### src/rtl/spi_adc_if.sv
// SPI pin bundle between an ADC-reading master and the emulated ADC responder.
interface spi_adc_if;
    logic sck;
    logic cs;
    logic mosi;
    logic miso;
    logic miso_oe;

    modport master (output sck, output cs, output mosi, input miso, input miso_oe);
    modport slave  (input sck, input cs, input mosi, output miso, output miso_oe);
endinterface

### src/rtl/spi_adc_responder.sv
// SPI mode-0 slave emulating a 12-bit 2-channel ADC: start bit, SGL/ODD/MSBF config,
// null bit, sample MSB-first with optional LSB-first replay, then zeros until CS rises.
module spi_adc_responder #(
    parameter int DATA_W      = 12,
    parameter int SYNC_STAGES = 2
) (
    input  logic              clk,
    input  logic              rst_n,
    input  logic              ena_i,
    spi_adc_if.slave          spi,
    input  logic [DATA_W-1:0] ch0_data_i,
    input  logic [DATA_W-1:0] ch1_data_i,
    output logic              busy_o,
    output logic              sample_strobe_o,
    output logic              cfg_sgl_o,
    output logic              cfg_odd_o,
    output logic              frame_err_o
);
    localparam int IDX_W = $clog2(DATA_W);
    localparam logic [IDX_W-1:0] IDX_MAX  = IDX_W'(DATA_W - 1);
    localparam logic [IDX_W-1:0] IDX_ONE  = IDX_W'(1);
    localparam logic [IDX_W-1:0] IDX_ZERO = IDX_W'(0);

    typedef enum logic [2:0] {
        S_IDLE     = 3'd0,
        S_CONFIG   = 3'd1,
        S_NULL     = 3'd2,
        S_DATA_MSB = 3'd3,
        S_DATA_LSB = 3'd4,
        S_TAIL     = 3'd5
    } state_e;

    logic [SYNC_STAGES-1:0] sck_sync_q, cs_sync_q, mosi_sync_q, fill_q;
    logic                   sck_prev_q, armed_q;
    logic                   sck_s, cs_s, mosi_s, sck_rise_s, sck_fall_s;
    logic                   abort_s, start_s, active_s;

    state_e              state_q, state_d;
    logic [1:0]          cnt_q, cnt_d, cfg_sh_q, cfg_sh_d;
    logic                msbf_q, msbf_d;
    logic [DATA_W-1:0]   shadow_q, shadow_d;
    logic [IDX_W-1:0]    idx_q, idx_d;
    logic                miso_q, miso_d, oe_q, oe_d, busy_q, busy_d;
    logic                strobe_q, strobe_d, sgl_q, sgl_d, odd_q, odd_d, ferr_q, ferr_d;

    assign sck_s      = sck_sync_q[SYNC_STAGES-1];
    assign cs_s       = cs_sync_q[SYNC_STAGES-1];
    assign mosi_s     = mosi_sync_q[SYNC_STAGES-1];
    assign sck_rise_s = sck_s & ~sck_prev_q;
    assign sck_fall_s = ~sck_s & sck_prev_q;
    assign abort_s    = cs_s | ~ena_i;
    assign start_s    = sck_rise_s & mosi_s & armed_q;
    assign active_s   = state_q inside {S_CONFIG, S_NULL, S_DATA_MSB, S_DATA_LSB};

    // Pin synchronizers; armed_q only sets once a real (post-reset) CS high has been seen.
    always_ff @(posedge clk) begin
        if (!rst_n) begin
            sck_sync_q  <= {SYNC_STAGES{1'b0}};
            cs_sync_q   <= {SYNC_STAGES{1'b1}};
            mosi_sync_q <= {SYNC_STAGES{1'b0}};
            fill_q      <= {SYNC_STAGES{1'b0}};
            sck_prev_q  <= 1'b0;
            armed_q     <= 1'b0;
        end else begin
            sck_sync_q  <= {sck_sync_q[SYNC_STAGES-2:0], spi.sck};
            cs_sync_q   <= {cs_sync_q[SYNC_STAGES-2:0], spi.cs};
            mosi_sync_q <= {mosi_sync_q[SYNC_STAGES-2:0], spi.mosi};
            fill_q      <= {fill_q[SYNC_STAGES-2:0], 1'b1};
            sck_prev_q  <= sck_s;
            armed_q     <= armed_q | (cs_s & fill_q[SYNC_STAGES-1]);
        end
    end

    // State and registered outputs.
    always_ff @(posedge clk) begin
        if (!rst_n) begin
            state_q  <= S_IDLE;
            cnt_q    <= 2'd0;
            cfg_sh_q <= 2'd0;
            msbf_q   <= 1'b0;
            shadow_q <= {DATA_W{1'b0}};
            idx_q    <= IDX_ZERO;
            miso_q   <= 1'b0;
            oe_q     <= 1'b0;
            busy_q   <= 1'b0;
            strobe_q <= 1'b0;
            sgl_q    <= 1'b0;
            odd_q    <= 1'b0;
            ferr_q   <= 1'b0;
        end else begin
            state_q  <= state_d;
            cnt_q    <= cnt_d;
            cfg_sh_q <= cfg_sh_d;
            msbf_q   <= msbf_d;
            shadow_q <= shadow_d;
            idx_q    <= idx_d;
            miso_q   <= miso_d;
            oe_q     <= oe_d;
            busy_q   <= busy_d;
            strobe_q <= strobe_d;
            sgl_q    <= sgl_d;
            odd_q    <= odd_d;
            ferr_q   <= ferr_d;
        end
    end

    // Next-state logic; a deasserted frame (CS high or ena low) wins over any SCK edge.
    always_comb begin
        state_d = state_q;
        if (abort_s) begin
            state_d = S_IDLE;
        end else begin
            case (state_q)
                S_IDLE:     if (start_s) state_d = S_CONFIG; else state_d = S_IDLE;
                S_CONFIG:   if (sck_rise_s && cnt_q == 2'd2) state_d = S_NULL; else state_d = S_CONFIG;
                S_NULL:     if (sck_fall_s) state_d = S_DATA_MSB; else state_d = S_NULL;
                S_DATA_MSB: begin
                    if (sck_fall_s && idx_q == IDX_ZERO) begin
                        if (msbf_q) state_d = S_TAIL; else state_d = S_DATA_LSB;
                    end else begin
                        state_d = S_DATA_MSB;
                    end
                end
                S_DATA_LSB: if (sck_fall_s && idx_q == IDX_MAX) state_d = S_TAIL; else state_d = S_DATA_LSB;
                S_TAIL:     state_d = S_TAIL;
                default:    state_d = S_IDLE;
            endcase
        end
    end

    // Datapath and output next values.
    always_comb begin
        cnt_d    = cnt_q;
        cfg_sh_d = cfg_sh_q;
        msbf_d   = msbf_q;
        shadow_d = shadow_q;
        idx_d    = idx_q;
        miso_d   = miso_q;
        oe_d     = oe_q;
        busy_d   = busy_q;
        sgl_d    = sgl_q;
        odd_d    = odd_q;
        strobe_d = 1'b0;
        ferr_d   = 1'b0;
        if (abort_s) begin
            miso_d = 1'b0;
            oe_d   = 1'b0;
            busy_d = 1'b0;
            cnt_d  = 2'd0;
            ferr_d = ena_i & cs_s & active_s;
        end else begin
            case (state_q)
                S_IDLE: begin
                    if (start_s) begin
                        busy_d = 1'b1;
                        cnt_d  = 2'd0;
                    end else begin
                        busy_d = 1'b0;
                    end
                end
                S_CONFIG: begin
                    if (sck_rise_s) begin
                        cfg_sh_d = {cfg_sh_q[0], mosi_s};
                        cnt_d    = cnt_q + 2'd1;
                        // Third config bit: cfg_sh_q already holds {SGL, ODD}, MOSI is MSBF.
                        if (cnt_q == 2'd2) begin
                            sgl_d    = cfg_sh_q[1];
                            odd_d    = cfg_sh_q[0];
                            msbf_d   = mosi_s;
                            shadow_d = cfg_sh_q[0] ? ch1_data_i : ch0_data_i;
                            strobe_d = 1'b1;
                        end else begin
                            strobe_d = 1'b0;
                        end
                    end else begin
                        cnt_d = cnt_q;
                    end
                end
                S_NULL: begin
                    if (sck_fall_s) begin
                        oe_d   = 1'b1;
                        miso_d = 1'b0;
                        idx_d  = IDX_MAX;
                    end else begin
                        idx_d = idx_q;
                    end
                end
                S_DATA_MSB: begin
                    if (sck_fall_s) begin
                        miso_d = shadow_q[idx_q];
                        idx_d  = (idx_q == IDX_ZERO) ? IDX_ONE : (idx_q - IDX_ONE);
                    end else begin
                        idx_d = idx_q;
                    end
                end
                S_DATA_LSB: begin
                    if (sck_fall_s) begin
                        miso_d = shadow_q[idx_q];
                        idx_d  = (idx_q == IDX_MAX) ? idx_q : (idx_q + IDX_ONE);
                    end else begin
                        idx_d = idx_q;
                    end
                end
                S_TAIL: begin
                    if (sck_fall_s) miso_d = 1'b0; else miso_d = miso_q;
                end
                default: begin
                    miso_d = 1'b0;
                    oe_d   = 1'b0;
                    busy_d = 1'b0;
                end
            endcase
        end
    end

    assign spi.miso        = miso_q;
    assign spi.miso_oe     = oe_q;
    assign busy_o          = busy_q;
    assign sample_strobe_o = strobe_q;
    assign cfg_sgl_o       = sgl_q;
    assign cfg_odd_o       = odd_q;
    assign frame_err_o     = ferr_q;
endmodule

### src/flat_wrapper.sv
// flat-port wrapper written by rule: the top's interface ports become plain ports
module spi_adc_responder_flat 
#(
    parameter int DATA_W      = 12,
    parameter int SYNC_STAGES = 2
)
  (clk, rst_n, ena_i, ch0_data_i, ch1_data_i, busy_o, sample_strobe_o, cfg_sgl_o, cfg_odd_o, frame_err_o, spi_sck, spi_cs, spi_mosi, spi_miso, spi_miso_oe);
  spi_adc_if spi_i ();
  input  logic clk;
  input  logic rst_n;
  input  logic ena_i;
  input  logic [DATA_W-1:0] ch0_data_i;
  input  logic [DATA_W-1:0] ch1_data_i;
  output logic busy_o;
  output logic sample_strobe_o;
  output logic cfg_sgl_o;
  output logic cfg_odd_o;
  output logic frame_err_o;
  input wire logic [$bits(spi_i.sck)-1:0] spi_sck;
  input wire logic [$bits(spi_i.cs)-1:0] spi_cs;
  input wire logic [$bits(spi_i.mosi)-1:0] spi_mosi;
  output wire logic [$bits(spi_i.miso)-1:0] spi_miso;
  output wire logic [$bits(spi_i.miso_oe)-1:0] spi_miso_oe;
  assign spi_i.sck = spi_sck;
  assign spi_i.cs = spi_cs;
  assign spi_i.mosi = spi_mosi;
  assign spi_miso = spi_i.miso;
  assign spi_miso_oe = spi_i.miso_oe;
  spi_adc_responder #(.DATA_W(DATA_W), .SYNC_STAGES(SYNC_STAGES)) u_core (.clk(clk), .rst_n(rst_n), .ena_i(ena_i), .spi(spi_i), .ch0_data_i(ch0_data_i), .ch1_data_i(ch1_data_i), .busy_o(busy_o), .sample_strobe_o(sample_strobe_o), .cfg_sgl_o(cfg_sgl_o), .cfg_odd_o(cfg_odd_o), .frame_err_o(frame_err_o));
endmodule
### config.mk
export PLATFORM = asap7
export DESIGN_NAME = spi_adc_responder_flat
export DESIGN_NICKNAME = d
export VERILOG_FILES = /design/src/rtl/spi_adc_if.sv /design/src/rtl/spi_adc_responder.sv /design/src/flat_wrapper.sv
export SDC_FILE = /design/constraint.sdc
export NUM_CORES = 1
export LEC_CHECK = 0
export BUFFER_PORTS_ARGS = -buffer_cell BUFx3_ASAP7_75t_R
export CAP_MARGIN = 0
export CORE_MARGIN = 0.5
export CORE_UTILIZATION = 50
export CORNER = BC
export CTS_CLUSTER_SIZE = 20
export DETAILED_ROUTE_END_ITERATION = 8
export GPL_TIMING_DRIVEN = 0
export PLACE_DENSITY = 0.84
export SLEW_MARGIN = 10
export SYNTH_ARGS = -nofsm -noshare
export SYNTH_HDL_FRONTEND = slang
export SYNTH_SLANG_ARGS = --single-unit
### constraint.sdc
# times in ps, capacitances in fF
create_clock -name clk -period 221 [get_ports clk]
set_input_delay 22.1 -clock clk [delete_from_list [all_inputs] [get_ports clk]]
set_output_delay 22.1 -clock clk [all_outputs]
set_load 3 [all_outputs]
* After elaboration in Yosys (flattened, before gate mapping) *
Index checks and enable logic that the tools add are counted.

word-level totals
  word-level logic and storage cells = 107
  output and inout port bits = 7
  input bits = 30
  register bits after elaboration = 41

operators by class
  $add $sub $neg = 3
  order comparisons = 1
  equality and inequality tests = 15
  multiplexer cells = 28
  reduce and logical (&&, ||, !) cells = 22
  bitwise gates (word level) = 18

operators by type and width
  cell                 count
  $mux 4               5
  $pmux 3 s6           1
  $ne 2x1->1 const B   7
  $mux 12              1
  $pmux 4 s3           1
  $mux 1               11
  $reduce_or 5->1      2
  $not 1->1            9
  $reduce_and 3->1     3
  $reduce_or 2->1      4
  $and 1x1->1          7
  $eq 3x2->1 const B   2
  $eq 3x3->1 const B   2
  $mux 2               3
  $reduce_and 6->1     1
  $lt 4x5->1 const B   1
  $add 4x1->4 const B  1
  $bmux 1 s4           1
  $eq 4x4->1 const B   1
  $logic_not 4->1      1
  $pmux 1 s2           2
  $pmux 2 s2           1
  $reduce_and 2->1     2
  $reduce_and 4->1     1
  other kinds (14)     17

* Longest topological paths before layout *
Gate-level depths: netlist of run 1.

  depth in word-level cells = 6
  depth in mapped cells = 7
  depth with buffers taken out = 5

* Worst setup path after synthesis of run 1 *
No wires, ideal clock.

  kind = reg2reg
  from = reg u_core.state_q[2]
  to = reg u_core.shadow_q[6]
  period minus slack after synthesis = 195.5 ps
  data arrival time = 180.3 ps
  setup slack = 25.5 ps
  stages on the path, launching flop included = 7
  setup time = 15.2 ps
  data required time = 205.8 ps
  path buffers = 1
  cell sequence = DFFHQNx1 > INVx1 > OR3x2 > OR5x1 > BUFx6f > NAND2x1 > OA211x2

between the ends
  cells in the longest elaborated chain, start to end = 2

ends and longest elaborated chain
  what                               line                      source
  start: declaration                 spi_adc_responder.sv:38   state_e state_q, state_d;
  start signal: assignment           spi_adc_responder.sv:91   state_q <= state_d;
  $eq 3x1->1                         spi_adc_responder.sv:152  case (state_q)
  $reduce_and 4->1 (no source line)  -
  end signal: assignment             spi_adc_responder.sv:81   shadow_q <= {DATA_W{1'b0}};
  end signal: assignment             spi_adc_responder.sv:95   shadow_q <= shadow_d;
  end: declaration                   spi_adc_responder.sv:41   logic [DATA_W-1:0] shadow_q, shadow_d;

No other way between the ends.
A chain may end at the register's enable or synchronous reset.

* Final worst setup path of run 1 *
  from = reg u_core.state_q[2]
  to = reg u_core.shadow_q[1]

Same word-level chain as after synthesis.

==> reports/metrics.yaml, run 1 <==
final_area_sq_um: 37.2
drt_iter0_markers: 38
antenna_cells: 0
place.gp.congestion: 0.545
dieHeight_um: 8.92
finalSetupViolCount: 0
fin_crit_sh: 0.960
port_buffers: 36
synth_nets: 283
dpl_cell_area_sq_um: 36.2
synth_warnings: 1
critPathRequiredTime_ps: 254
syn2layout_area_growth_pct: 18.6
nFillCells: 323
finalMaxSlewViolations: 0
wl_um: 535
vias: 2327
drc: 0
vias_per_cell: 6.46
grt_first_pass_wirelength_um: 917
dr.pass1.iters: 3
yosysUniqueCellTypes: 30
antenna_left: 0
nNetsFinal: 332
dr_wl_m4_um: 40
ios: 37
clock_latency_ps: 40
fin_hold_ws_ps: 2.12
tns_ps: 0
root_buffer: "BUFx2"
top_layer: "M5"
status: "finished clean"
syn-cell-area_sq_um: 31.3
ir_worst_vdd_v: 0.00260
drive_above_1_share: 0.454
grt_pass1_vias: 2232
grt_use_total: 0.0899
crit_path_max_fanout: 10
cts_setup_buffers: 0
cts_tree: "done"
worstPathArrival_ps: 245
cts_resized: 0
critPathLaunchType: "flip-flop"
regArea_sq_um: 12.0
slew_headroom: 0.873
multiInputGateArea_sq_um: 16.7
rsz0062_at_grt: "no"
clock_sinks: 41
synthCells: 253
wl_per_cell_um: 1.49
dieArea_sq_um: 79.5
max-cap-violations: 0
place_hpwl_um: 409
critPathCaptureType: "flip-flop"
cts_htree_levels: 2
cts_made_buffers: 5
avgSynthCellArea_sq_um: 0.124
core_area_sq_um: 61.3
worstMarginPinSlew_ps: 40.7
period_needed_ps: 212
instances_no_fill: 360
holdCritPathClass: "primary input to flip-flop"
ys_seq_area_frac: 0.381
grt-ovfl-total: 0
fmax_mhz: 4710
start_util: 0.511
rows: 29
power_density_mw_per_mm2: 12300
ys_seq_elements: 41
clk_pin_slew_ps: 28
path_class: "flip-flop to flip-flop"
grt_max_degree: 13
hold_viol: 0
clock-skew-final_ps: 4.28
die_w_um: 8.92
place_inst: 347
fin_total_pwr_w: 0.000455
wl_m2_um: 213
wl_m3_um: 271
clk_path_buf_depth: 2
p_leak_nw: 25.9
## per-stage QoR
stage,utilization,setup slack (ps)
floorplan,-,25.5
global placement,0.590,13.0
detailed placement,0.590,12.3
CTS,0.606,13.7
global route,0.606,4.84
finish,0.606,8.75
## metal layers
metal / vias to the layer above / global-route usage
M7: - / 0
M5: 0 / 0.0208
M1: 968 / -
M2: 1204 / 0.198
M3: 132 / 0.191
M4: 23 / 0.0242
M6: 0 / 0
## worst max-delay path, stage by stage, from the launching register on
cell and delay (ps):
DFFHQNx1 51, INVx1 19, OR3x2 33, OR5x1 46, BUFx6f 23, NAND2x1 10, OA211x2 20
## power by group
| part | switching (W) | internal (W) | total [W] |
|---|---|---|---|
| Combinational | 0.0000133 | 0.0000255 | 0.0000389 |
| Sequential | 0.00000241 | 0.000280 | 0.000282 |
| Clock | 0.0000934 | 0.0000405 | 0.000134 |
| Total | 0.000109 | 0.000346 | 0.000455 |
## synth_stat cells, drive strengths merged
cell type / count / area (sq um)
AND2: 24 / 2.10
DFFHQN: 41 / 12.0
OR3: 9 / 0.948
OAI22: 1 / 0.146
AND3: 7 / 0.612
OR5: 4 / 0.467
AOI21: 7 / 0.816
XNOR2: 1 / 0.160
AO21: 17 / 1.49
AO32: 5 / 0.583
OR2: 3 / 0.262
INV: 31 / 1.41
OA21: 11 / 1.12
AOI22: 1 / 0.146
AND4: 5 / 0.510
OAI21: 4 / 0.467
AND5: 2 / 0.233
BUF: 15 / 1.33
NAND2: 33 / 2.89
OR4: 2 / 0.219
OA22: 2 / 0.292
MAJ: 1 / 0.131
OA211: 24 / 2.80
NOR2: 3 / 0.262
## cell usage in the layout, fill, tap and decap left out, types with 3 or more instances in the layout
master,count
AND2x2,24
AND3x1,7
AND4x1,5
AO21x1,17
AO32x1,5
AOI21x1,7
BUFx2,23
BUFx3,37
BUFx6f,3
DFFHQNx1,41
INVx1,30
NAND2x1,33
NOR2x1,3
OA211x2,24
OA21x2,11
OAI21x1,4
OR2x2,3
OR3x1,4
OR3x4,3
OR5x1,4
## state kept, by name, summed over array words and instances, names as in the netlist, 2 cells and up
| register | cells |
|---|---|
| u_core.sck_sync_q | 2 |
| u_core.idx_q | 4 |
| u_core.cfg_sh_q | 2 |
| u_core.fill_q | 2 |
| u_core.shadow_q | 12 |
| u_core.state_q | 3 |
| u_core.cnt_q | 2 |
| u_core.cs_sync_q | 2 |
| u_core.mosi_sync_q | 2 |
## kinds of logic (layout without fill, tap and decap cells)
group,Yosys count,after routing,share of synthesized area
buf+inv,46,95,0.0874
xor+xnor,1,1,0.00512
fa+ha+maj,1,1,0.00419
compound gates,72,72,0.251
flops,41,41,0.381
simple gates,92,92,0.271
## cell type report
class	count	area share
multi-input cells	166	0.448
flip-flops and latches	41	0.322
repair buffers	42	0.0965
well taps	58	0.0455
inverters	31	0.0381
plain buffers	15	0.0357
clock buffers	6	0.0118
clock inverters	1	0.00275
## repair_timing
| item | CTS | global route |
|---|---|---|
| hold buffers | 6 | 0 |
| endpoints found under the hold margin | 6 | 0 |
| setup endpoints to repair | 0 | 0 |
## final timing paths
check,startpoint,slack [ps],cells past startpoint,end
worst min register to register,u_core.cs_sync_q[0]$_SDFF_PN1_,32,1,u_core.cs_sync_q[1]$_SDFF_PN1_
worst max register to register,u_core.state_q[2]$_SDFF_PP0_,9,6,u_core.shadow_q[1]$_SDFFE_PN0P_
worst max-delay path,u_core.state_q[2]$_SDFF_PP0_,9,6,u_core.shadow_q[1]$_SDFFE_PN0P_
worst min-delay path,spi_cs,2,4,u_core.cs_sync_q[0]$_SDFF_PN1_
(Power assumes the default switching activity.)
==> inputs of run 2 (changes only) <==
clock period = 198 ps   (was 221 ps; I/O delays follow)
==> reports/metrics.yaml, run 2 (synthesis gave the netlist of run 1 again) <==
instances_no_fill: 371  # +3.1%
top_usage_layer: "M2"
cts_tree: "done"
max-cap-violations: 0  # unchanged
cts_htree_levels: 2  # unchanged
wl_um: 560  # +4.7%
wl_m3_um: 283  # +4.4%
critPathLaunchType: "flip-flop"
dieArea_sq_um: 79.5  # unchanged
drive_above_1_share: 0.489  # +0.0352
fin_total_pwr_w: 0.000510  # +12%
use_m2: 0.199  # +0.000978
ir_worst_vdd_v: 0.00287  # +10%
cpMaxStageDelayCell: "OR5x2"
critPathRequiredTime_ps: 230  # -24 ps
die_w_um: 8.92  # unchanged
mostFrequentLayoutCells: "BUFx3 (44), DFFHQNx1 (40), NAND2x1 (31)"
clock-skew-final_ps: 4.09  # -0.186 ps
dpl_cell_area_sq_um: 36.2  # unchanged
cp-startpoint: "u_core.state_q[1]$_SDFF_PP0_"
place_hpwl_um: 409  # unchanged
critPathCaptureType: "flip-flop"
wl_m2_um: 215  # +0.94%
grt_first_pass_wirelength_um: 922  # +0.55%
period_needed_ps: 197  # -15.3 ps
place_inst: 347  # unchanged
hold_viol: 0  # unchanged
rows: 29  # unchanged
reg2reg_from: "u_core.state_q[1]$_SDFF_PP0_"
grt_pass1_vias: 2219  # -0.58%
antenna_left: 0  # unchanged
slew_headroom: 0.869  # -0.00356
final_common_cell: "BUFx3"
root_buffer: "BUFx2"
r2r_slack_ps: 1  # -8 ps
cp-endpoint: "u_core.shadow_q[8]$_SDFFE_PN0P_"
largest_reg_flops: 12  # unchanged
power_density_mw_per_mm2: 13300  # +8.6%
worstMarginPinSlew_ps: 41.8  # +1.14 ps
start_util: 0.511  # unchanged
grt_max_degree: 13  # unchanged
fmax_mhz: 5080  # +7.8%
clk_path_buf_depth: 2  # unchanged
dr_wl_m4_um: 47  # +18%
dieHeight_um: 8.92  # unchanged
clock_sinks: 41  # unchanged
cp_cell_sequence: "BUFx6f -> INVx5 -> OR3x2 -> OR5x2 -> BUFx6f -> NAND2x1 -> OA211x2"
tns_ps: 0  # unchanged
slowest_delay_ps: 47  # -4 ps
reg2reg_depth: 7  # +1
vias: 2354  # +1.2%
worstPathArrival_ps: 229  # -16 ps
grt_use_total: 0.0907  # +0.000843
p_leak_nw: 27.6  # +6.6%
drc: 0  # unchanged
clk_pin_slew_ps: 28  # about the same
rsz0062_at_grt: "yes"
reg.largest.list: "u_core.shadow_q: 12 flops, u_core.idx_q: 4 flops, u_core.state_q: 3 flops"
nNetsFinal: 343  # +3.3%
ios: 37  # unchanged
place.gp.congestion: 0.545  # unchanged
port_buffers: 36  # unchanged
cts_made_buffers: 5  # unchanged
holdCritPathClass: "primary input to flip-flop"
core_area_sq_um: 61.3  # unchanged
grt-ovfl-total: 0  # unchanged
clock_latency_ps: 39  # about the same
top_register: "u_core.shadow_q"
r2r_end: "u_core.shadow_q[8]$_SDFFE_PN0P_"
path_class: "flip-flop to flip-flop"
grt_use_m4: 0.0237  # -0.000526
worst_path_most_repeated_cell: "BUFx6f"
vias_per_cell: 6.35  # -1.8%
wl_per_cell_um: 1.51  # +1.6%
syn2layout_area_growth_pct: 22.2
fin_crit_sh: 0.995  # +0.0344
crit_path_max_fanout: 6  # -4
final_area_sq_um: 38.3  # +3.1%
m3_usage: 0.193  # +0.00243
drt_iter0_markers: 43  # +13%
antenna_cells: 0  # unchanged
finalMaxSlewViolations: 0  # unchanged
dr.pass1.iters: 4  # +1
finalSetupViolCount: 0  # unchanged
status: "finished clean"
[run 2: cell count changes in the layout (fill, tap and decap cells not counted), sizes merged]
cell and delta:
BUF +11
[run 2: worst min-delay path by stage]
stage,start,endpoint,slack (ps),cells past startpoint
after floorplan,rst_n,u_core.fill_q[0]$_DFF_P_,11,0
after global placement,rst_n,u_core.fill_q[0]$_DFF_P_,26,1
after detailed placement,rst_n,u_core.fill_q[0]$_DFF_P_,26,1
after CTS,spi_sck,u_core.sck_sync_q[0]$_SDFF_PN0_,0.08,3
after global routing,ena_i,u_core.frame_err_o$_SDFF_PN0_,2,3
final,ena_i,u_core.frame_err_o$_SDFF_PN0_,4,3
[run 2: per-stage QoR]
stage,worst slack [ps],hold slack (ps),util
2_1_floorplan,2.50,10.6,-
3_3_place_gp,-10.0,25.7,0.590
3_5_place_dp,-10.7,25.7,0.590
4_1_cts,0.681,0.0764,0.609
5_1_grt,-2.73,1.59,0.625
6_report,1.02,4.32,0.625
[run 2: power by group]
group          switching, W  internal (W)  total [W]
Combinational     0.0000158     0.0000299  0.0000457
Clock              0.000104     0.0000452   0.000149
Sequential       0.00000258      0.000313   0.000315
Total              0.000122      0.000388   0.000510
[run 2: final cells by class]
cell class                      count  area (sq um)
Tap cell                           58          1.69
Sequential cell                    41          12.0
Multi-Input combinational cell    166          16.8
Fill cell                         320          23.0
Clock buffer                        6         0.437
Timing Repair Buffer               53          4.55
Clock inverter                      1         0.102
Inverter                           31          1.43
Buffer                             15          1.34
[run 2: timing repair]
| action | 4_1_cts | 5_1_grt |
|---|---|---|
| hold endpoints to repair | 6 | 2 |
| pin swaps | 1 | 2 |
| gates resized for setup | 1 | 8 |
| setup buffers | 1 | 5 |
| setup endpoints to repair | 15 | 15 |
| gates cloned | 0 | 2 |
| hold buffers | 7 | 2 |
[run 2: critical path, delay by kind of cell (launching register included)]
kind	cells	cell delay, ps
AO/OA/AOI/OAI	1	20
AND/OR/NAND/NOR	3	81
flip-flops	1	42
buffers and inverters	3	43
[run 2: routing by layer]
layer | vias to the layer above | share of wire
M1 | 990 | -
M2 | 1195 | 0.38
M3 | 144 | 0.51
M4 | 25 | 0.084
M5 | 0 | 0.023
M6 | 0 | 0
M7 | - | 0
==> inputs of run 3 (changes only) <==
CORE_MARGIN = 1   (was 0.5)
CORE_UTILIZATION = 57   (was 50)
PLACE_DENSITY = 0.92   (was 0.84)
==> reports/metrics.yaml, run 3 (synthesis gave the netlist of run 1 again) <==
status: "finished, violations left"
violations: "setup timing"
drt_iter0_markers: 32  # -26%
vias: 2405  # +2.2%
fmax_mhz: 5000  # -1.5%
reg.largest.list: "u_core.shadow_q: 12 flops, u_core.idx_q: 4 flops, u_core.state_q: 3 flops"
holdCritPathClass: "primary input to flip-flop"
setup_slack_ps: -1.91  # -2.93 ps
final_area_sq_um: 38.7  # +1.1%
cpMaxStageDelayCell: "OR5x2"
finalSetupViolCount: 9  # +9
clock_latency_ps: 41  # +2 ps
start_util: 0.586  # +0.0742
worstMarginPinSlew_ps: 42.7  # +0.917 ps
p_leak_nw: 27.8  # +0.84%
grt_pass1_vias: 2272  # +2.4%
period_needed_ps: 200  # +2.93 ps
dpl_cell_area_sq_um: 36.1  # -0.32%
nNetsFinal: 343  # unchanged
wl_um: 575  # +2.7%
place_hpwl_um: 427  # +4.5%
max-cap-violations: 0  # unchanged
critPathCaptureType: "flip-flop"
hold_viol: 0  # unchanged
clk_path_buf_depth: 2  # unchanged
dieHeight_um: 9.42  # +5.6%
worstPathArrival_ps: 234  # +5 ps
slew_headroom: 0.866  # -0.00287
dp_slack_ps: -11.8  # -1.13 ps
antenna_left: 0  # unchanged
place.gp.congestion: 0.560  # +2.7%
path_class: "flip-flop to flip-flop"
cp_cell_sequence: "BUFx6f -> INVx5 -> OR3x2 -> OR5x2 -> BUFx4f -> NAND2x1 -> OA211x2"
clock-skew-final_ps: 4.62  # +0.531 ps
clk_pin_slew_ps: 31  # +2 ps
port_buffers: 36  # unchanged
slowest_delay_ps: 46  # about the same
cts_htree_levels: 2  # unchanged
wl_per_cell_um: 1.56  # +3.5%
crit_path_max_fanout: 5  # -1
mostFrequentLayoutCells: "BUFx3 (43), DFFHQNx1 (40), NAND2x1 (30)"
finalMaxSlewViolations: 0  # unchanged
clock_sinks: 41  # unchanged
fin_total_pwr_w: 0.000553  # +8.5%
grt-ovfl-total: 0  # unchanged
syn2layout_area_growth_pct: 23.5
tns_ps: -10.2  # -10.2 ps
ir_worst_vdd_v: 0.00391  # +36%
die_w_um: 9.42  # +5.6%
critPathLaunchType: "flip-flop"
drc: 0  # unchanged
largest_reg_flops: 12  # unchanged
vias_per_cell: 6.54  # +3.0%
cts_made_buffers: 5  # unchanged
power_density_mw_per_mm2: 14300  # +7.3%
final_common_cell: "BUFx3"
dr.pass1.iters: 3  # -1
critPathRequiredTime_ps: 232  # +2 ps
fin_crit_sh: 1.01  # +0.0148
grt_max_degree: 15  # +2
cts_tree: "done"
grt_first_pass_wirelength_um: 965  # +4.7%
antenna_cells: 0  # unchanged
top_register: "u_core.shadow_q"
root_buffer: "BUFx2"
rows: 27  # -6.9%
rsz0062_at_grt: "yes"
drive_above_1_share: 0.494  # +0.00481
grt_use_total: 0.0830  # -0.00773
core_area_sq_um: 53.5  # -13%
dieArea_sq_um: 88.6  # +11%
ios: 37  # unchanged
==> run 3: worst paths after layout <==
path	startpoint	to	slack (ps)	depth (start not counted)
setup / recovery	u_core.state_q[1]$_SDFF_PP0_	u_core.cfg_sgl_o$_SDFFE_PN0P_	-2	7
hold / removal	ena_i	u_core.frame_err_o$_SDFF_PN0_	3	3
setup reg to reg	u_core.state_q[1]$_SDFF_PP0_	u_core.cfg_sgl_o$_SDFFE_PN0P_	-2	7
hold reg to reg	u_core.cs_sync_q[0]$_SDFF_PN1_	u_core.cs_sync_q[1]$_SDFF_PN1_	32	1
==> run 3: layout make-up <==
cell class / instances / area, sq um
buffer: 15 / 1.34
clock buffer: 6 / 0.598
clock inverter: 2 / 0.394
fill: 252 / 14.8
inverter: 31 / 1.43
multi-input combinational: 166 / 16.8
sequential: 41 / 12.0
tap: 54 / 1.57
timing repair buffer: 53 / 4.58
==> run 3: report_power, final <==
group / total, W / switching [W] / internal (W)
logic: 0.0000459 / 0.0000160 / 0.0000299
registers: 0.000315 / 0.00000246 / 0.000313
clock network: 0.000192 / 0.000115 / 0.0000771
==> run 3: layer usage <==
layer,track usage,routed length (um),up-vias
M1,-,-,991
M2,0.173,205,1244
M3,0.168,286,150
M4,0.0359,65,20
M5,0.0268,18,0
M6,0,0,0
M7,0,0,-
==> run 3: worst max-delay path: cells and delay by family (launching register included) <==
family	cells	cell delay, ps
AND/OR/NAND/NOR	3	84
flip-flops	1	43
AO/OA/AOI/OAI	1	20
buffers and inverters	3	43
==> run 3: repair_timing <==
| item | 4_1_cts | 5_1_grt |
|---|---|---|
| pin swaps | 2 | 8 |
| hold endpoints to repair | 6 | 0 |
| endpoints found under the setup margin | 15 | 16 |
| setup buffers | 4 | 2 |
| cloned | 1 | 1 |
| gates resized for setup | 2 | 7 |
| hold buffers | 9 | 0 |
==> run 3: metrics by stage <==
stage | hold slack [ps] | util | instances
floorplan | 10.6 | - | 253
global placement | 26.1 | 0.674 | 343
detailed placement | 26.2 | 0.674 | 343
CTS | 1.40 | 0.714 | 365
global route | 2.06 | 0.723 | 368
finish | 2.81 | 0.723 | 368
